--- config.mk ---
export PLATFORM = ihp-sg13g2
export DESIGN_NAME = fetch_ctrl
export DESIGN_NICKNAME = d
export VERILOG_FILES = /design/src/rtl/fetch_pkg.sv /design/src/rtl/fetch_target.sv /design/src/rtl/fetch_ctrl.sv
export SDC_FILE = /design/constraint.sdc
export NUM_CORES = 1
export LEC_CHECK = 0
export BUFFER_PORTS_ARGS = -buffer_cell sg13g2_buf_2
export CORE_AREA = 17 17 322 249
export DETAILED_ROUTE_END_ITERATION = 8
export DIE_AREA = 0 0 339 266
export PLACE_DENSITY_LB_ADDON = 0.25
export SLEW_MARGIN = 20
export SYNTH_ARGS = -nofsm -noshare
export SYNTH_HDL_FRONTEND = slang
export SYNTH_SLANG_ARGS = --single-unit
--- constraint.sdc ---
create_clock -name clk -period 3 [get_ports clk]
set_input_delay 0.15 -clock clk [delete_from_list [all_inputs] [get_ports clk]]
set_output_delay 0.15 -clock clk [all_outputs]
set_load 0.05 [all_outputs]
--- src/rtl/fetch_pkg.sv ---
// Shared types and encodings for the instruction fetch controller.
// Holds the FSM state enum, redirect selector codes and the default PC width.
// No logic; imported by fetch_ctrl and fetch_target.
package fetch_pkg;

  localparam int XLEN_DEFAULT = 64;

  typedef enum logic [2:0] {
    ST_IDLE,
    ST_REQ,
    ST_WAIT,
    ST_HOLD,
    ST_DRAIN,
    ST_HALT
  } state_t;

  localparam logic [1:0] SEL_NONE   = 2'b00;
  localparam logic [1:0] SEL_BRANCH = 2'b01;
  localparam logic [1:0] SEL_JALR   = 2'b10;
  localparam logic [1:0] SEL_JAL    = 2'b11;

endpackage

--- src/rtl/fetch_target.sv ---
// Redirect target computation: branch/JAL/JALR next-PC plus misalignment flag.
// Purely combinational, zero latency.
// No flow control; the caller qualifies the result with redirect_valid.
module fetch_target
  import fetch_pkg::*;
#(
  parameter int XLEN = XLEN_DEFAULT
) (
  input  logic [1:0]      redirect_sel,
  input  logic            redirect_taken,
  input  logic [XLEN-1:0] redirect_base,
  input  logic [XLEN-1:0] redirect_off,
  input  logic [XLEN-1:0] redirect_reg,
  output logic [XLEN-1:0] target,
  output logic            misalign
);

  // Select the next PC; all adds wrap modulo 2^XLEN.
  always_comb begin
    target = redirect_base + XLEN'(4);
    case (redirect_sel)
      SEL_BRANCH: target = redirect_taken ? (redirect_base + redirect_off)
                                          : (redirect_base + XLEN'(4));
      SEL_JAL:    target = redirect_base + redirect_off;
      SEL_JALR:   target = redirect_reg & ~XLEN'(1);
      default:    target = redirect_base + XLEN'(4);
    endcase
    misalign = (target[1:0] != 2'b00);
  end

endmodule

--- src/rtl/fetch_ctrl.sv ---
// Instruction fetch controller: one outstanding imem request, redirect handling, decode handoff.
// Latency: request accept to inst_valid is imem response latency + 1 cycle.
// Backpressure: instruction held stable while inst_ready is low; no new request is issued until it is taken.
module fetch_ctrl
  import fetch_pkg::*;
#(
  parameter int              XLEN     = XLEN_DEFAULT,
  parameter logic [XLEN-1:0] RESET_PC = '0
) (
  input  logic            clk,
  input  logic            rst,
  input  logic            redirect_valid,
  input  logic [1:0]      redirect_sel,
  input  logic            redirect_taken,
  input  logic [XLEN-1:0] redirect_base,
  input  logic [XLEN-1:0] redirect_off,
  input  logic [XLEN-1:0] redirect_reg,
  output logic            imem_req_valid,
  input  logic            imem_req_ready,
  output logic [XLEN-1:0] imem_req_addr,
  input  logic            imem_rsp_valid,
  input  logic [31:0]     imem_rsp_data,
  output logic            inst_valid,
  input  logic            inst_ready,
  output logic [31:0]     inst,
  output logic [XLEN-1:0] inst_pc,
  output logic [XLEN-1:0] inst_pc4,
  output logic            misalign_err
);

  state_t          state, state_nxt;
  logic [XLEN-1:0] pc, pc_nxt;
  logic [XLEN-1:0] fetch_pc;
  logic [XLEN-1:0] target;
  logic            target_misalign;
  logic            misalign_nxt;
  logic            latch_fetch;
  logic            capture;
  logic            redir;
  logic            req_fire;

  fetch_target #(.XLEN(XLEN)) u_target (
    .redirect_sel   (redirect_sel),
    .redirect_taken (redirect_taken),
    .redirect_base  (redirect_base),
    .redirect_off   (redirect_off),
    .redirect_reg   (redirect_reg),
    .target         (target),
    .misalign       (target_misalign)
  );

  // Redirects only count while the fetch engine is live.
  assign redir = redirect_valid && (redirect_sel != SEL_NONE)
                 && (state != ST_IDLE) && (state != ST_HALT);
  assign req_fire      = imem_req_valid && imem_req_ready;
  assign imem_req_addr = pc;

  // State, PC and handoff registers.
  always_ff @(posedge clk) begin
    if (rst) begin
      state        <= ST_IDLE;
      pc           <= RESET_PC;
      fetch_pc     <= '0;
      inst         <= '0;
      inst_pc      <= '0;
      inst_pc4     <= '0;
      misalign_err <= 1'b0;
    end else begin
      state        <= state_nxt;
      pc           <= pc_nxt;
      misalign_err <= misalign_nxt;
      if (latch_fetch) fetch_pc <= pc;
      if (capture) begin
        inst     <= imem_rsp_data;
        inst_pc  <= fetch_pc;
        inst_pc4 <= fetch_pc + XLEN'(4);
      end
    end
  end

  // Next-state, next-PC and Moore outputs.
  always_comb begin
    state_nxt      = state;
    pc_nxt         = pc;
    misalign_nxt   = 1'b0;
    latch_fetch    = 1'b0;
    capture        = 1'b0;
    imem_req_valid = (state == ST_REQ);
    inst_valid     = (state == ST_HOLD);

    case (state)
      ST_IDLE: state_nxt = ST_REQ;

      ST_REQ: begin
        if (req_fire) latch_fetch = 1'b1;
        if (redir) begin
          // An accepted request is now stale; its response must be drained.
          pc_nxt    = target;
          state_nxt = req_fire ? ST_DRAIN : ST_REQ;
        end else if (req_fire) begin
          state_nxt = ST_WAIT;
        end
      end

      ST_WAIT: begin
        if (redir) begin
          // A response arriving this same cycle is the stale one: drop it here.
          pc_nxt    = target;
          state_nxt = imem_rsp_valid ? ST_REQ : ST_DRAIN;
        end else if (imem_rsp_valid) begin
          capture   = 1'b1;
          state_nxt = ST_HOLD;
        end
      end

      ST_HOLD: begin
        if (redir) begin
          pc_nxt    = target;
          state_nxt = ST_REQ;
        end else if (inst_ready) begin
          pc_nxt    = inst_pc4;
          state_nxt = ST_REQ;
        end
      end

      ST_DRAIN: begin
        if (redir) begin
          // Leave DRAIN if the stale response lands in the same cycle,
          // otherwise we would wait for a response that never comes.
          pc_nxt    = target;
          state_nxt = imem_rsp_valid ? ST_REQ : ST_DRAIN;
        end else if (imem_rsp_valid) begin
          state_nxt = ST_REQ;
        end
      end

      ST_HALT: state_nxt = ST_HALT;

      default: state_nxt = ST_IDLE;
    endcase

    // A misaligned target freezes the PC and parks the engine until reset.
    if (redir && target_misalign) begin
      pc_nxt       = pc;
      state_nxt    = ST_HALT;
      misalign_nxt = 1'b1;
      capture      = 1'b0;
    end
  end

endmodule

--- ihp-sg13g2_excerpts/config.mk ---
# Excerpt of ihp-sg13g2/config.mk
# A value set with ?= is a default, which the design's own settings replace.
export DONT_USE_CELLS += \
sg13g2_lgcp_1 \
sg13g2_sighold \
sg13g2_slgcp_1 \
sg13g2_dfrbp_2
export CORE_MARGIN ?= 17.5
export PLACE_DENSITY ?= 0.65
export MIN_ROUTING_LAYER    ?= Metal2
export MAX_ROUTING_LAYER    ?= Metal5
--- ihp-sg13g2_excerpts/tech.lef ---
# Excerpt of ihp-sg13g2/lef/sg13g2_tech.lef
LAYER Metal1
  TYPE ROUTING ;
  DIRECTION HORIZONTAL ;
  PITCH 0.42 ;
  WIDTH 0.16 ;
END Metal1
LAYER Metal2
  TYPE ROUTING ;
  DIRECTION VERTICAL ;
  PITCH 0.48 ;
  WIDTH 0.20 ;
END Metal2
LAYER Metal3
  TYPE ROUTING ;
  DIRECTION HORIZONTAL ;
  PITCH 0.42 ;
  WIDTH 0.20 ;
END Metal3
LAYER Metal4
  TYPE ROUTING ;
  DIRECTION VERTICAL ;
  PITCH 0.48 ;
  WIDTH 0.20 ;
END Metal4
LAYER Metal5
  TYPE ROUTING ;
  DIRECTION HORIZONTAL ;
  PITCH 0.42 ;
  WIDTH 0.20 ;
END Metal5
# Excerpt of ihp-sg13g2/lef/sg13g2_stdcell.lef
SITE CoreSite
  CLASS CORE ;
  SIZE 0.48 BY 3.78 ;
END CoreSite
--- ihp-sg13g2_excerpts/setRC.tcl ---
# Excerpt of ihp-sg13g2/setRC.tcl
# kohm/um and pF/um, for estimates until the routed wires are extracted.
set_layer_rc -layer Metal2 -resistance 2.53519E-03 -capacitance 1.69121E-04
set_layer_rc -layer Metal3 -resistance 1.54329E-03 -capacitance 1.82832E-04
set_layer_rc -layer Metal4 -resistance 6.31424E-04 -capacitance 1.66454E-04
set_layer_rc -layer Metal5 -resistance 6.84051E-04 -capacitance 8.57431E-05
set_wire_rc -signal -resistance 2.07259E-03 -capacitance 1.73072E-04
set_wire_rc -clock -resistance 2.48603E-03 -capacitance 1.44812E-04
--- ihp-sg13g2_excerpts/cells.lib ---
/* An excerpt, not the whole library; the values are those that the flow read. Cells: for some kinds
   of gate, the type with the most total area after synthesis of run 1. Some cells of the worst
   setup path after layout of run 1 are included. Some of that path's arcs have their delay table,
   with only the index points near the path's slews and loads. Other cells, attributes and tables
   are omitted. */
/* ihp-sg13g2/lib/sg13g2_stdcell_typ_1p20V_25C.lib */
library (sg13g2_stdcell_typ_1p20V_25C) {
  delay_model : table_lookup;
  capacitive_load_unit (1,pf);
  leakage_power_unit : "1pW";
  time_unit : "1ns";
  voltage_unit : "1V";
  input_threshold_pct_fall : 50;
  input_threshold_pct_rise : 50;
  nom_temperature : 25;
  nom_voltage : 1.2;
  output_threshold_pct_fall : 50;
  output_threshold_pct_rise : 50;
  slew_lower_threshold_pct_fall : 20;
  slew_lower_threshold_pct_rise : 20;
  slew_upper_threshold_pct_fall : 80;
  slew_upper_threshold_pct_rise : 80;
  operating_conditions (sg13g2_stdcell_typ_1p20V_25C) {
    process : 1;
    temperature : 25;
    voltage : 1.2;
  }
  lu_table_template (TIMING_DELAY_7x7ds1) {
    variable_1 : input_net_transition;
    variable_2 : total_output_net_capacitance;
  }
  cell (sg13g2_a21oi_1) {
    area : 9.072;
    cell_leakage_power : 114.477;
    pin (Y) {
      direction : "output";
      function : "!((A1*A2)+B1)";
      timing () {
        related_pin : "A1";
        timing_sense : negative_unate;
        timing_type : combinational;
        cell_fall (TIMING_DELAY_7x7ds1) {
          index_1 ("0.0186, 0.0966, 0.174");
          index_2 ("0.001, 0.0234");
          values ( \
            "0.0394872, 0.134277", \
            "0.0686326, 0.176287", \
            "0.0868663, 0.213236" \
          );
        }
      }
    }
    pin (A1) {
      direction : "input";
      capacitance : 0.00301392;
    }
    pin (A2) {
      direction : "input";
      capacitance : 0.00304949;
    }
    pin (B1) {
      direction : "input";
      capacitance : 0.00287829;
    }
  }
  cell (sg13g2_and2_1) {
    area : 9.072;
    pin (X) {
      direction : "output";
      function : "(A*B)";
      timing () {
        related_pin : "B";
        timing_sense : positive_unate;
        timing_type : combinational;
        cell_rise (TIMING_DELAY_7x7ds1) {
          index_1 ("0.0966, 0.174, 0.3294");
          index_2 ("0.001, 0.0234, 0.039");
          values ( \
            "0.101782, 0.171414, 0.21506", \
            "0.12286, 0.19369, 0.237393", \
            "0.153264, 0.226618, 0.270243" \
          );
        }
      }
    }
    pin (A) {
      direction : "input";
      capacitance : 0.00254256;
    }
    pin (B) {
      direction : "input";
      capacitance : 0.00253612;
    }
  }
  cell (sg13g2_and4_1) {
    area : 14.5152;
    pin (X) {
      direction : "output";
      function : "(A*B*C*D)";
      timing () {
        related_pin : "D";
        timing_sense : positive_unate;
        timing_type : combinational;
        cell_rise (TIMING_DELAY_7x7ds1) {
          index_1 ("0.0966, 0.174");
          index_2 ("0.001, 0.0234");
          values ( \
            "0.167619, 0.250848", \
            "0.188147, 0.272422" \
          );
        }
      }
    }
    pin (A) {
      direction : "input";
      capacitance : 0.00236977;
    }
    pin (B) {
      direction : "input";
      capacitance : 0.00249579;
    }
    pin (C) {
      direction : "input";
      capacitance : 0.00249119;
    }
    pin (D) {
      direction : "input";
      capacitance : 0.00249915;
    }
  }
  cell (sg13g2_buf_1) {
    area : 7.2576;
    cell_leakage_power : 110.317;
    pin (X) {
      direction : "output";
      function : "A";
    }
    pin (A) {
      direction : "input";
      capacitance : 0.00226339;
    }
  }
  cell (sg13g2_dfrbpq_1) {
    area : 48.9888;
    cell_leakage_power : 510.516;
    pin (Q) {
      direction : "output";
      function : "IQ";
      timing () {
        related_pin : "CLK";
        timing_sense : non_unate;
        timing_type : rising_edge;
        cell_rise (TIMING_DELAY_7x7ds1) {
          index_1 ("0.0186, 0.0966");
          index_2 ("0.0234, 0.039");
          values ( \
            "0.221556, 0.264872", \
            "0.259702, 0.303134" \
          );
        }
      }
    }
    pin (CLK) {
      direction : "input";
      capacitance : 0.00276968;
    }
    pin (D) {
      direction : "input";
      capacitance : 0.00141962;
    }
    pin (RESET_B) {
      direction : "input";
      capacitance : 0.00508666;
    }
    ff (IQ,IQN) {
      clear : "RESET_B'";
      clocked_on : "CLK";
      next_state : "D";
    }
  }
  cell (sg13g2_nand2_1) {
    area : 7.2576;
    cell_leakage_power : 81.2456;
    pin (Y) {
      direction : "output";
      function : "!(A*B)";
    }
    pin (A) {
      direction : "input";
      capacitance : 0.00288593;
    }
    pin (B) {
      direction : "input";
      capacitance : 0.00297812;
    }
  }
  cell (sg13g2_nand4_1) {
    area : 10.8864;
    pin (Y) {
      direction : "output";
      function : "!(A*B*C*D)";
      timing () {
        related_pin : "D";
        timing_sense : negative_unate;
        timing_type : combinational;
        cell_fall (TIMING_DELAY_7x7ds1) {
          index_1 ("0.0186, 0.0966, 0.174");
          index_2 ("0.001, 0.0234, 0.039, 0.0648");
          values ( \
            "0.0829563, 0.26089, 0.383439, 0.585524", \
            "0.108794, 0.289985, 0.412895, 0.615797", \
            "0.1265, 0.313436, 0.436884, 0.639755" \
          );
        }
      }
    }
    pin (A) {
      direction : "input";
      capacitance : 0.00287103;
    }
    pin (B) {
      direction : "input";
      capacitance : 0.00301034;
    }
    pin (C) {
      direction : "input";
      capacitance : 0.00302907;
    }
    pin (D) {
      direction : "input";
      capacitance : 0.00299934;
    }
  }
  cell (sg13g2_nor2_1) {
    area : 7.2576;
    cell_leakage_power : 82.9235;
    pin (Y) {
      direction : "output";
      function : "!(A+B)";
    }
    pin (A) {
      direction : "input";
      capacitance : 0.00304068;
    }
    pin (B) {
      direction : "input";
      capacitance : 0.00291906;
    }
  }
  cell (sg13g2_nor4_2) {
    area : 21.7728;
    pin (Y) {
      direction : "output";
      function : "!(A+B+C+D)";
      timing () {
        related_pin : "B";
        timing_sense : negative_unate;
        timing_type : combinational;
        cell_rise (TIMING_DELAY_7x7ds1) {
          index_1 ("0.174, 0.3294, 0.6408");
          index_2 ("0.001, 0.0468");
          values ( \
            "0.148284, 0.429142", \
            "0.171035, 0.469407", \
            "0.198486, 0.541047" \
          );
        }
      }
    }
    pin (A) {
      direction : "input";
      capacitance : 0.00575888;
    }
    pin (B) {
      direction : "input";
      capacitance : 0.00571716;
    }
    pin (C) {
      direction : "input";
      capacitance : 0.00567206;
    }
    pin (D) {
      direction : "input";
      capacitance : 0.00553397;
    }
  }
}
# == Word-level counts from Yosys, hierarchy flattened ==
# Index checks and enable logic that the tools add are counted.
# totals
inputBits,233
wordCells,70
ff_bits,292
# classes
eq_ne,18
reduce_logical,15
n_bitwise,1
add_sub_neg,3
muxes,25
# op_table
operator,n
64-bit 2-to-1 mux,4
64-bit case mux with 3 select lines,1
64-bit by 3-bit adder with 64-bit output (second input constant),2
64-bit case mux with 2 select lines,1
64-bit adder,1
3-bit 2-to-1 mux,11
3-bit case mux with 6 select lines,1
4-bit AND reduction,3
3-bit != test (second input constant),3
4-bit by 1-bit != test with 1-bit output (second input constant),2
4-bit != test (second input constant),2
1-bit 2-to-1 mux,7
3-bit by 2-bit equality test with 1-bit output (second input constant),2
3-bit equality test (second input constant),2
3-bit by 1-bit != test with 1-bit output (second input constant),2
2-bit nonzero test,3
1-bit logical AND,5
2-bit equality test (second input constant),2
3-bit by 1-bit equality test with 1-bit output (second input constant),1
3-bit logical NOT,1
3-bit nonzero test,1
3-bit OR reduction,1
2-bit by 1-bit equality test with 1-bit output (second input constant),1
2-bit by 1-bit != test with 1-bit output (second input constant),1
other kinds (2),2

# == Logic depth before layout (Yosys ltp) ==
# Gate-level depths: netlist of run 1.
# depth
ltp_word,7
depth_mapped,19
mapped_depth_nobuf,12

# == Hierarchy ==
# Synthesis of run 1 repeated with hierarchy kept, for this count alone.
# unflattened
cells_unflattened,2677
hier_area_um2,37399.5
# by_module_without_submodules
mod,cells_per_inst,seq_area_each_um2,instances,area_each_um2
fetch_ctrl,1611,14206.8,1,26252.4
fetch_target,1066,0.0,1,11147.1

# == Least setup slack after synthesis of run 1 ==
# OpenSTA, ideal clock, no wires.
# synth_timing
kind,input to register
start,input redirect_base[2]
end,register pc[63] (netlist: imem_req_addr[63])
path_stages,18
arrival_ns,2.234
setup_time_ns,0.120
path_slack_ns,0.646
path_buffers,6
cell_sequence,buf_16 and3_2 buf_8 and4_1 buf_8 and4_1 buf_2 nand4_1 buf_4 nor4_2 and2_1 buf_8 nand4_1 or2_1 xnor2_1 a221oi_1 a21oi_1 a21o_1
# synth_via
elab_chain_cells,5
# synth_lines
item,line_no,text
from (decl),fetch_ctrl.sv:15,"input logic [XLEN-1:0] redirect_base,"
64-bit by 3-bit adder with 64-bit output / 64-bit adder (equally long branches),--,
64-bit 2-to-1 mux,fetch_target.sv:22,SEL_BRANCH: target = redirect_taken ? (redirect_base + redirect_off)
64-bit case mux with 3 select lines *,fetch_target.sv:21,case (redirect_sel)
64-bit 2-to-1 mux (on tied branches),--,
64-bit case mux with 2 select lines *,fetch_ctrl.sv:91,case (state)
to (signal assigned),fetch_ctrl.sv:70,pc <= pc_nxt;
to (decl),fetch_ctrl.sv:32,"logic [XLEN-1:0] pc, pc_nxt;"
# Mark *: on every way between the ends. The rest lies on a longest branch, timed or not. The select of a mux whose other input is x is not followed.
# A chain may end at the register's enable or synchronous reset.

# == Final worst setup path of run 1 ==
# layout_timing
start,register fetch_pc[4]
end,register inst_pc4[63]
# layout_via
elab_chain_cells,1
# layout_lines
item,line_no,text
from (decl),fetch_ctrl.sv:33,logic [XLEN-1:0] fetch_pc;
from (signal assigned),fetch_ctrl.sv:72,if (latch_fetch) fetch_pc <= pc;
64-bit by 3-bit adder with 64-bit output,fetch_ctrl.sv:76,inst_pc4 <= fetch_pc + XLEN'(4);
to (signal assigned),fetch_ctrl.sv:76,
to (decl),fetch_ctrl.sv:27,"output logic [XLEN-1:0] inst_pc4,"
# No other way between the ends.

# == The excerpt's cells in the synthesized netlist of run 1 ==
# synth_cells_by_type
lib_cell,n,total_area_um2
dfrbpq_1,290,14206.8
nand2_1,493,3578.0
a21oi_1,337,3057.3
buf_1,293,2126.5
nor2_1,257,1865.2
and2_1,54,489.9
nand4_1,34,370.1
and4_1,22,319.3
nor4_2,4,87.1
types not in the excerpt (27),1005,11281.8
all cells,2789,37382.0

# == Slew, load and delay along the final worst setup path of run 1 ==
# Loads are pin plus wire capacitance. Wire resistance can move a delay away from a plain table lookup.
# layout_launch
kind,register to register
launch_clk_at_ns,0.2676
# layout_arcs
lib_cell,arc,edges,wire_delay_in_ns,in_slew_ns,load_pF,cell_delay_ns
dfrbpq_1,CLK->Q,rise->rise,0.0000,0.0237,0.0254,0.2293
and4_1,C->X,rise->rise,0.0005,0.1090,0.0195,0.2364
and4_1,D->X,rise->rise,0.0002,0.1024,0.0204,0.2410
nand4_1,D->Y,rise->fall,0.0004,0.1062,0.0250,0.3049
nor4_2,D->Y,fall->rise,0.0004,0.2989,0.0190,0.2480
nand3_1,A->Y,rise->fall,0.0005,0.2381,0.0290,0.3116
nor4_2,B->Y,fall->rise,0.0009,0.2758,0.0138,0.2445
and2_1,B->X,rise->rise,0.0002,0.1900,0.0228,0.1949
and3_1,C->X,rise->rise,0.0004,0.1030,0.0232,0.2089
nand4_1,D->Y,rise->fall,0.0003,0.1066,0.0087,0.1737
nor2b_1,B_N->Y,fall->fall,0.0001,0.1392,0.0040,0.1111
nor2_1,A->Y,fall->rise,0.0000,0.0305,0.0042,0.0643
a21oi_1,A1->Y,rise->fall,0.0000,0.0560,0.0030,0.0627
# layout_path_end
arrival_ns,2.9029
t_required_ns,3.1422
path_slack_ns,0.2392

==> results of run 1 <==
==> routing by layer <==
metal	up-vias	global-route usage, %	wire (um)	part of all wire [%]
Metal1	10600	-	-	-
Metal5	-	0	7	0.0068
Metal3	915	20.8	41900	41
Metal2	9834	37.0	54200	53
Metal4	4	1.29	6590	6.4
==> sequential cells by signal, summed over array words and instances (netlist names) <==
register       count
misalign_err       1
fetch_pc          64
imem_req_addr     64
inst_pc           64
state              3
inst_pc4          62
inst              32
==> where the power goes <==
| group | total, mW | switching, mW | internal (mW) |
|---|---|---|---|
| clock | 3.63 | 1.20 | 2.42 |
| sequential | 6.11 | 0.301 | 5.81 |
| combinational | 3.05 | 2.12 | 0.930 |
==> through the flow <==
stage | setup slack [ps] | instances | instance area, um^2
global placement | 246 | 3408 | 42400
global route | 18.7 | 3458 | 44600
CTS | 297 | 3458 | 44600
finish | 239 | 3458 | 44600
detailed placement | 185 | 3408 | 42400
floorplan | 646 | 3078 | 39500
==> cells in the mapped netlist, types with 54 or more instances <==
cell        n  share of area (%)
nand2_1   493                9.6
a21oi_1   337                8.2
buf_1     293                5.7
dfrbpq_1  290                 38
nor2_1    257                5.0
o21ai_1   155                3.8
xnor2_1   113                4.4
xor2_1    110                4.3
nor3_1     94                2.3
nand3_1    83                2.0
inv_1      63               0.92
and2_1     54                1.3
==> logic make-up (layout without fill, tap and decap cells) <==
| logic type | after synthesis | after routing | synth area share [%] |
|---|---|---|---|
| multiplexers | 16 | 16 | 0.777 |
| other | 1 | 290 | 0.0194 |
| AND/OR/NAND/NOR | 1201 | 1201 | 26.8 |
| buffers and inverters | 421 | 801 | 8.83 |
| XOR/XNOR | 223 | 223 | 8.66 |
| AO/OA/AOI/OAI | 637 | 637 | 16.9 |
| flip-flops | 290 | 290 | 38.0 |
==> layout make-up <==
class / instances / share of cell area, %
flip-flops and latches: 290 / 31.8
clock buffers: 50 / 5.08
tie cells: 290 / 4.72
repair buffers: 688 / 13.1
multi-input cells: 2077 / 44.5
inverters: 63 / 0.768
==> critical path: stages, from the launching register on <==
cell      delay (ps)
dfrbpq_1         230
and4_1           240
and4_1           240
nand4_1          300
nor4_2           250
nand3_1          310
nor4_2           240
and2_1           190
and3_1           210
nand4_1          170
nor2b_1          110
nor2_1            60
a21oi_1           60
==> path summary, 6_finish.rpt <==
check | from | end | cells past startpoint | slack, ps
worst max register to register | fetch_pc[4] | inst_pc4[63] | 12 | 240
worst min-delay path | imem_rsp_data[4] | inst[4] | 3 | 50
worst max-delay path | fetch_pc[4] | inst_pc4[63] | 12 | 240
worst min register to register | inst[16] | inst[16] | 2 | 290
==> results.sh, run 1 <==
export IMPL_status="finished, final reports clean"
export IMPL_grt_pass1_vias=20400
export IMPL_drive_gt1_share_pct=15.1
export IMPL_insertion_delay_ps=270
export IMPL_synthesis_area_um2=37400
export IMPL_multi_input_area_um2=19900
export IMPL_finalHoldViolations=0
export IMPL_clock_fmax_mhz=362
export IMPL_drc=0
export IMPL_vias=21300
export IMPL_die_width_um=339
export IMPL_gp_congestion=0.592
export IMPL_layout_common_cells="nand2_1 (493), buf_2 (463), a21oi_1 (337), dfrbpq_1 (290), tiehi (290)"
export IMPL_total_power_mw=12.8
export IMPL_netlist_instances=2789
export IMPL_fillerInstances=3650
export IMPL_tritoncts="built"
export IMPL_period_share_pct=92.0
export IMPL_first_pass_iters=5
export IMPL_cp_max_fo=5
export IMPL_vdd_ir_drop_max_mv=14.7
export IMPL_ys_warn_count=1
export IMPL_numCtsBuffers=46
export IMPL_cts_hold_buf=0
export IMPL_rows=60
export IMPL_cts_root_buffer="buf_16"
export IMPL_overflow=0
export IMPL_grt_pass1_wl_um=151000
export IMPL_final_max_slew_viol_count=0
export IMPL_seq_area_frac_synth_pct=38.0
export IMPL_cp_start_kind="register"
export IMPL_critical_path_required_ps=3140
export IMPL_setup_violations_final=0
export IMPL_final_common_cell="nand2_1"
export IMPL_die_area_um2=90200
export IMPL_endpoint_kind="register"
export IMPL_core_um2=69000
export IMPL_start_util_pct=54.2
export IMPL_power_density_nw_per_um2=286
export IMPL_maxCapViolations=0
export IMPL_yosysUniqueCellTypes=36
export IMPL_grt_max_degree=9
export IMPL_rsz0062_at_grt="false"
export IMPL_post_route_util_pct=64.7
export IMPL_cts_resized=0
export IMPL_regArea_um2=14200
export IMPL_cts_setup_buffers=0
export IMPL_post_dp_hpwl_um=85900
export IMPL_whs_ps=54.3
export IMPL_grt_usage_pct=14.3
export IMPL_clock_skew_ps=6.58
export IMPL_htreeDepth=3
export IMPL_routed_wl_um=103000
export IMPL_max_slew_margin_pct=73.9
export IMPL_antenna_cells=0
export IMPL_synthFlopType="dfrbpq_1"
export IMPL_drv_fanout=0
export IMPL_critPathArrivalTime_ps=2900
export IMPL_io_buffer_count=458
export IMPL_avgViaCountPerCell=6.17
export IMPL_wl_per_cell_um=29.7
export IMPL_antenna_found_initial=0
export IMPL_dieHeight_um=266
export IMPL_syn2layout_area_growth_pct=19.4
export IMPL_clock_tree_buffer_depth=3
export IMPL_nets=3689
export IMPL_antenna_left=0
export IMPL_io_pins=460
export IMPL_n_tap_cell=0
export IMPL_hold_path_class="input pin to register"
export IMPL_crit_type="register to register"
export IMPL_clock_sinks=290
export IMPL_min_period_ps=2760
export IMPL_clkTransAtPathRegs_ps=20
export IMPL_worst_pin_slew_ps=653
export IMPL_power_leakage_nw=1750
export IMPL_ys_ff_latch=290
export IMPL_postSynthAreaPerCell_um2=13.4
export IMPL_drt_iter0_drc=1695
export IMPL_tns_ps=0
Power figures use the tool's default switching activity.
==> inputs of run 2 (changes only) <==
--- a/config.mk
+++ b/config.mk
@@ -5,10 +5,11 @@
 export SDC_FILE = /design/constraint.sdc
 export NUM_CORES = 1
 export LEC_CHECK = 0
+export ABC_AREA = 1
 export BUFFER_PORTS_ARGS = -buffer_cell sg13g2_buf_2
-export CORE_AREA = 17 17 322 249
+export CORE_AREA = 17 17 309 240
 export DETAILED_ROUTE_END_ITERATION = 8
-export DIE_AREA = 0 0 339 266
+export DIE_AREA = 0 0 326 257
 export PLACE_DENSITY_LB_ADDON = 0.25
 export SLEW_MARGIN = 20
 export SYNTH_ARGS = -nofsm -noshare
==> results.sh, run 2 <==
export IMPL_status="complete, but fails checks"
export IMPL_violations="negative setup slack"
export IMPL_power_density_nw_per_um2=320
export IMPL_netlist_instances=2655
export IMPL_synth_top_area_share_pct=41.4
export IMPL_clock_tree_buffer_depth=3
export IMPL_cp_start_kind="register"
export IMPL_layout_common_cells="buf_2 (484), a21oi_1 (417), buf_1 (396), o21ai_1 (309), inv_1 (301)"
export IMPL_final_max_slew_viol_count=0
export IMPL_yosysMostFrequentCell="a21oi_1"
export IMPL_dieHeight_um=257
export IMPL_critical_path_required_ps=3140
export IMPL_postSynthAreaPerCell_um2=12.9
export IMPL_grt_pass1_vias=20800
export IMPL_reg2reg_slack_ps=-570
export IMPL_cts_hold_buf=0
export IMPL_tritoncts="built"
export IMPL_antenna_cells=0
export IMPL_cts_root_buffer="buf_16"
export IMPL_cp_num_buf_inv=2
export IMPL_vdd_ir_drop_max_mv=5.47
export IMPL_period_share_pct=119
export IMPL_syn2layout_area_growth_pct=31.1
export IMPL_yosysUniqueCellTypes=33
export IMPL_slowest_delay_ps=180
export IMPL_path_depth=33
export IMPL_max_slew_margin_pct=82.7
export IMPL_setup_violations_final=50
export IMPL_grt_usage_pct=15.3
export IMPL_min_period_ps=3570
export IMPL_synthFlopType="dfrbpq_1"
export IMPL_start_util_pct=53.7
export IMPL_grt_pass1_wl_um=149000
export IMPL_pre_cts_slack_ps=-443
export IMPL_vias=21700
export IMPL_seq_area_frac_synth_pct=41.4
export IMPL_maxCapViolations=0
export IMPL_route_metal3_wl_um=46100
export IMPL_overflow=0
export IMPL_clock_fmax_mhz=280
export IMPL_routed_wl_um=102000
export IMPL_insertion_delay_ps=260
export IMPL_antenna_found_initial=0
export IMPL_avgViaCountPerCell=5.90
export IMPL_io_buffer_count=458
export IMPL_clock_sinks=290
export IMPL_post_dp_hpwl_um=83200
export IMPL_tns_ps=-15230
export IMPL_crit_start="fetch_pc[2]"
export IMPL_finalHoldViolations=0
export IMPL_drv_fanout=0
export IMPL_htreeDepth=3
export IMPL_drc=0
export IMPL_antenna_left=0
export IMPL_wl_metal2_um=47100
export IMPL_hold_path_class="input pin to register"
export IMPL_crit_end="inst_pc4[63]"
export IMPL_ys_ff_latch=290
export IMPL_drt_iter0_drc=1719
export IMPL_n_tap_cell=0
export IMPL_ys_warn_count=1
export IMPL_timing_rr_start="fetch_pc[2]"
export IMPL_cp_max_fo=2
export IMPL_cp_slowest_cell="dfrbpq_1"
export IMPL_nets=3914
export IMPL_core_um2=63900
export IMPL_clock_skew_ps=8.29
export IMPL_endpoint_kind="register"
export IMPL_synth_commonest_cells="a21oi_1 (430), nand2_1 (331), o21ai_1 (309)"
export IMPL_dr_wl_metal4_um=8530
export IMPL_worst_pin_slew_ps=435
export IMPL_synthesis_area_um2=34300
export IMPL_crit_type="register to register"
export IMPL_numCtsBuffers=46
export IMPL_die_area_um2=83800
export IMPL_power_leakage_nw=1440
export IMPL_drive_gt1_share_pct=18.4
export IMPL_first_pass_iters=7
export IMPL_final_common_cell="buf_2"
export IMPL_r2r_end="inst_pc4[63]"
export IMPL_rr_worst_depth=33
export IMPL_gp_congestion=0.630
export IMPL_io_pins=460
export IMPL_die_width_um=326
export IMPL_rows=58
export IMPL_rsz0062_at_grt="true"
export IMPL_ys_top_cells_by_area="dfrbpq_1 (41%), a21oi_1 (11%), o21ai_1 (8.2%), nand2_1 (7.0%), inv_1 (4.8%)"
export IMPL_worst_slack_ps=-565
export IMPL_yosys_area_top_type="dfrbpq_1"
export IMPL_dp_cells=3543
export IMPL_wl_per_cell_um=27.7
export IMPL_hold_start="imem_rsp_data[10]"
export IMPL_cpLargestDelayFamily="simple AND/OR/NAND/NOR gates"
export IMPL_clkTransAtPathRegs_ps=20
export IMPL_cpMostUsedCell="nor2_2"
export IMPL_whs_ps=94.4
export IMPL_critPathArrivalTime_ps=3700
export IMPL_final_cells=3683
export IMPL_grt_max_degree=9
==> run 2: per-stage QoR <==
step / utilization (%) / power, mW / cell area (um^2)
final: 70.4 / 14.4 / 45000
after global routing: 70.4 / 14.9 / 45000
after CTS: 70.0 / 14.3 / 44700
after detailed placement: 65.2 / 10.7 / 41600
after global placement: 65.2 / 10.6 / 41600
after floorplan: - / 9.19 / 36500
==> run 2: per-layer routing <==
metal | up-vias | track usage (%) | part of all wire [%]
Metal5 | - | 0 | 0.12
Metal4 | 18 | 1.60 | 8.4
Metal3 | 1149 | 25.2 | 45
Metal2 | 9791 | 35.6 | 46
Metal1 | 10800 | - | -
==> run 2: how the worst min path moves through the flow <==
| stage | end | cells after the start |
|---|---|---|
| finish | inst[10] | 3 |
| floorplan | fetch_pc[1] | 2 |
| global route | inst[11] | 3 |
| CTS | state[0] | 2 |
| global placement | inst[25] | 2 |
| detailed placement | inst[10] | 2 |
==> run 2: where the power goes <==
| group | internal [mW] | switching (mW) |
|---|---|---|
| sequential | 6.28 | 0.413 |
| combinational | 1.22 | 2.86 |
| clock | 2.42 | 1.19 |
| total | 9.92 | 4.46 |
==> run 2: layout make-up <==
| type | count | area, um^2 |
|---|---|---|
| Sequential cell | 290 | 14200 |
| Multi-Input combinational cell | 1858 | 17200 |
| Fill cell | 3158 | 18900 |
| Tie cell | 290 | 2100 |
| Clock buffer | 50 | 2270 |
| Timing Repair Buffer | 891 | 7500 |
| Inverter | 304 | 1660 |
==> run 2: logic make-up (layout without fill, tap and decap cells) <==
kind of cell	count (synthesis)	count (layout)	synth area share (%)
AO/OA/AOI/OAI	794	794	21.6
XOR/XNOR	89	89	3.77
buffers and inverters	506	1245	9.36
flip-flops	290	290	41.4
other	1	290	0.0212
AND/OR/NAND/NOR	975	975	23.8
==> run 2: repair_timing <==
item / in CTS / in global routing
setup buffers: 99 / 37
setup endpoints to repair: 32 / 63
pin swaps: 17 / 67
resized for setup: 9 / 76
==> run 2: tightest hold or removal path, delay by kind of cell <==
family                 cells  cell delay [ps]
buffers and inverters      1               60
AO/OA/AOI/OAI              2              110
==> inputs of run 3 (changes only) <==
--- a/config.mk
+++ b/config.mk
@@ -7,9 +7,11 @@
 export LEC_CHECK = 0
 export ABC_AREA = 1
 export BUFFER_PORTS_ARGS = -buffer_cell sg13g2_buf_2
-export CORE_AREA = 17 17 309 240
+export CELL_PAD_IN_SITES_DETAIL_PLACEMENT = 1
+export CELL_PAD_IN_SITES_GLOBAL_PLACEMENT = 1
+export CORE_AREA = 17 17 348 269
 export DETAILED_ROUTE_END_ITERATION = 8
-export DIE_AREA = 0 0 326 257
+export DIE_AREA = 0 0 365 286
 export PLACE_DENSITY_LB_ADDON = 0.25
 export SLEW_MARGIN = 20
 export SYNTH_ARGS = -nofsm -noshare
==> constraint.sdc (replaced) <==
create_clock -name clk -period 3.4 [get_ports clk]
set_input_delay 0.17 -clock clk [delete_from_list [all_inputs] [get_ports clk]]
set_output_delay 0.17 -clock clk [all_outputs]
set_load 0.05 [all_outputs]
==> results.sh, run 3 (same netlist as run 2, synthesis figures left out) <==
export IMPL_htreeDepth=3
export IMPL_violations="negative setup slack"
export IMPL_clkTransAtPathRegs_ps=30
export IMPL_r2r_end="inst_pc4[20]"
export IMPL_nets=3972
export IMPL_die_area_um2=104000
export IMPL_min_period_ps=4270
export IMPL_gp_congestion=0.533
export IMPL_maxCapViolations=0
export IMPL_numCtsBuffers=46
export IMPL_avgViaCountPerCell=5.95
export IMPL_cp_max_fo=2
export IMPL_power_leakage_nw=2130
export IMPL_antenna_left=0
export IMPL_layout_common_cells="buf_2 (506), buf_1 (431), a21oi_1 (419), o21ai_1 (309), nand2_1 (304)"
export IMPL_rr_worst_depth=48
export IMPL_final_common_cell="buf_2"
export IMPL_insertion_delay_ps=280
export IMPL_status="complete, but fails checks"
export IMPL_final_max_slew_viol_count=0
export IMPL_grt_pass1_wl_um=168000
export IMPL_dieHeight_um=286
export IMPL_io_pins=460
export IMPL_cp_num_buf_inv=33
export IMPL_first_pass_iters=5
export IMPL_n_tap_cell=0
export IMPL_clock_fmax_mhz=234
export IMPL_timing_rr_start="fetch_pc[4]"
export IMPL_tns_ps=-11370
export IMPL_antenna_found_initial=0
export IMPL_cp_slowest_cell="dfrbpq_2"
export IMPL_cts_root_buffer="buf_16"
export IMPL_overflow=0
export IMPL_slowest_delay_ps=180
export IMPL_vdd_ir_drop_max_mv=4.57
export IMPL_cpLargestDelayFamily="buffers and inverters"
export IMPL_cpMostUsedCell="buf_1"
export IMPL_drt_iter0_drc=1638
export IMPL_crit_type="register to register"
export IMPL_grt_pass1_vias=22200
export IMPL_drc=0
export IMPL_drive_gt1_share_pct=18.6
export IMPL_cp_start_kind="register"
export IMPL_power_density_nw_per_um2=282
export IMPL_endpoint_kind="register"
export IMPL_worst_slack_ps=-872
export IMPL_finalHoldViolations=0
export IMPL_hold_path_class="input pin to register"
export IMPL_placed_area_um2=41300
export IMPL_whs_path_depth=3
export IMPL_rsz0062_at_grt="true"
export IMPL_final_area_um2=45400
export IMPL_clock_sinks=290
export IMPL_rows=66
export IMPL_setup_violations_final=36
export IMPL_hold_start="imem_rsp_data[22]"
export IMPL_wl_per_cell_um=31.6
export IMPL_core_um2=82500
export IMPL_critical_path_required_ps=3550
export IMPL_vias=22300
export IMPL_whs_endpoint="inst[22]"
export IMPL_critPathArrivalTime_ps=4420
export IMPL_post_dp_hpwl_um=91400
export IMPL_io_buffer_count=458
export IMPL_clock_tree_buffer_depth=3
export IMPL_grt_usage_pct=13.9
export IMPL_max_slew_margin_pct=82.7
export IMPL_clock_skew_ps=13.4
export IMPL_reg2reg_slack_ps=-870
export IMPL_tritoncts="built"
export IMPL_worst_pin_slew_ps=433
export IMPL_grt_max_degree=9
export IMPL_routed_wl_um=118000
export IMPL_die_width_um=365
export IMPL_syn2layout_area_growth_pct=32.5
export IMPL_start_util_pct=41.5
export IMPL_drv_fanout=0
export IMPL_period_share_pct=126
export IMPL_antenna_cells=0
export IMPL_post_route_util_pct=55.0
## run 3: cell type report
class,instances,area (um^2)
Fill cell,6208,37100
Multi-Input combinational cell,1858,17200
Sequential cell,290,14200
Timing Repair Buffer,949,7980
Clock buffer,50,2270
Tie cell,290,2100
Inverter,304,1660
## run 3: worst max path at each step
stage,from,to,slack [ps],cells past startpoint
6_report,fetch_pc[4],inst_pc4[20],-870,48
3_5_place_dp,fetch_pc[4],inst_pc4[63],-290,33
3_3_place_gp,fetch_pc[4],inst_pc4[60],-140,29
4_1_cts,fetch_pc[3],inst_pc4[63],-240,33
5_1_grt,fetch_pc[4],inst_pc4[20],-1020,48
2_1_floorplan,fetch_pc[3],inst_pc4[63],-120,31
## run 3: stage by stage
| step | total power [mW] | setup WS (ps) | hold slack (ps) | instances |
|---|---|---|---|---|
| after floorplan | 8.11 | -123 | 268 | 2944 |
| after global placement | 9.34 | -135 | 276 | 3516 |
| after detailed placement | 9.47 | -294 | 279 | 3516 |
| after CTS | 12.7 | -240 | 66.4 | 3671 |
| after global routing | 13.3 | -1020 | 36.8 | 3741 |
| final | 12.8 | -872 | 102 | 3741 |
## run 3: where the power goes
group	internal (mW)	switching [mW]
logic	1.04	2.57
registers	5.54	0.403
clock network	2.14	1.12
## run 3: tightest hold or removal path: stages
cell and delay (ps):
buf_2 60, o21ai_1 90, a21oi_1 30
## run 3: layer usage
layer / vias up / track usage (%) / part of all wire [%] / routed length (um)
Metal1: 10900 / - / - / -
Metal5: - / 0 / 0.020 / 24
Metal4: 8 / 1.23 / 7.1 / 8390
Metal3: 786 / 18.5 / 36 / 43000
Metal2: 10600 / 37.8 / 57 / 66900
## run 3: timing repair
item | 4_1_cts | 5_1_grt
hold buffers | 0 | 0
setup buffers | 105 | 126
resized for setup | 9 | 106
cloned | 0 | 0
pin swaps | 10 | 53
endpoints found under the setup margin | 15 | 57
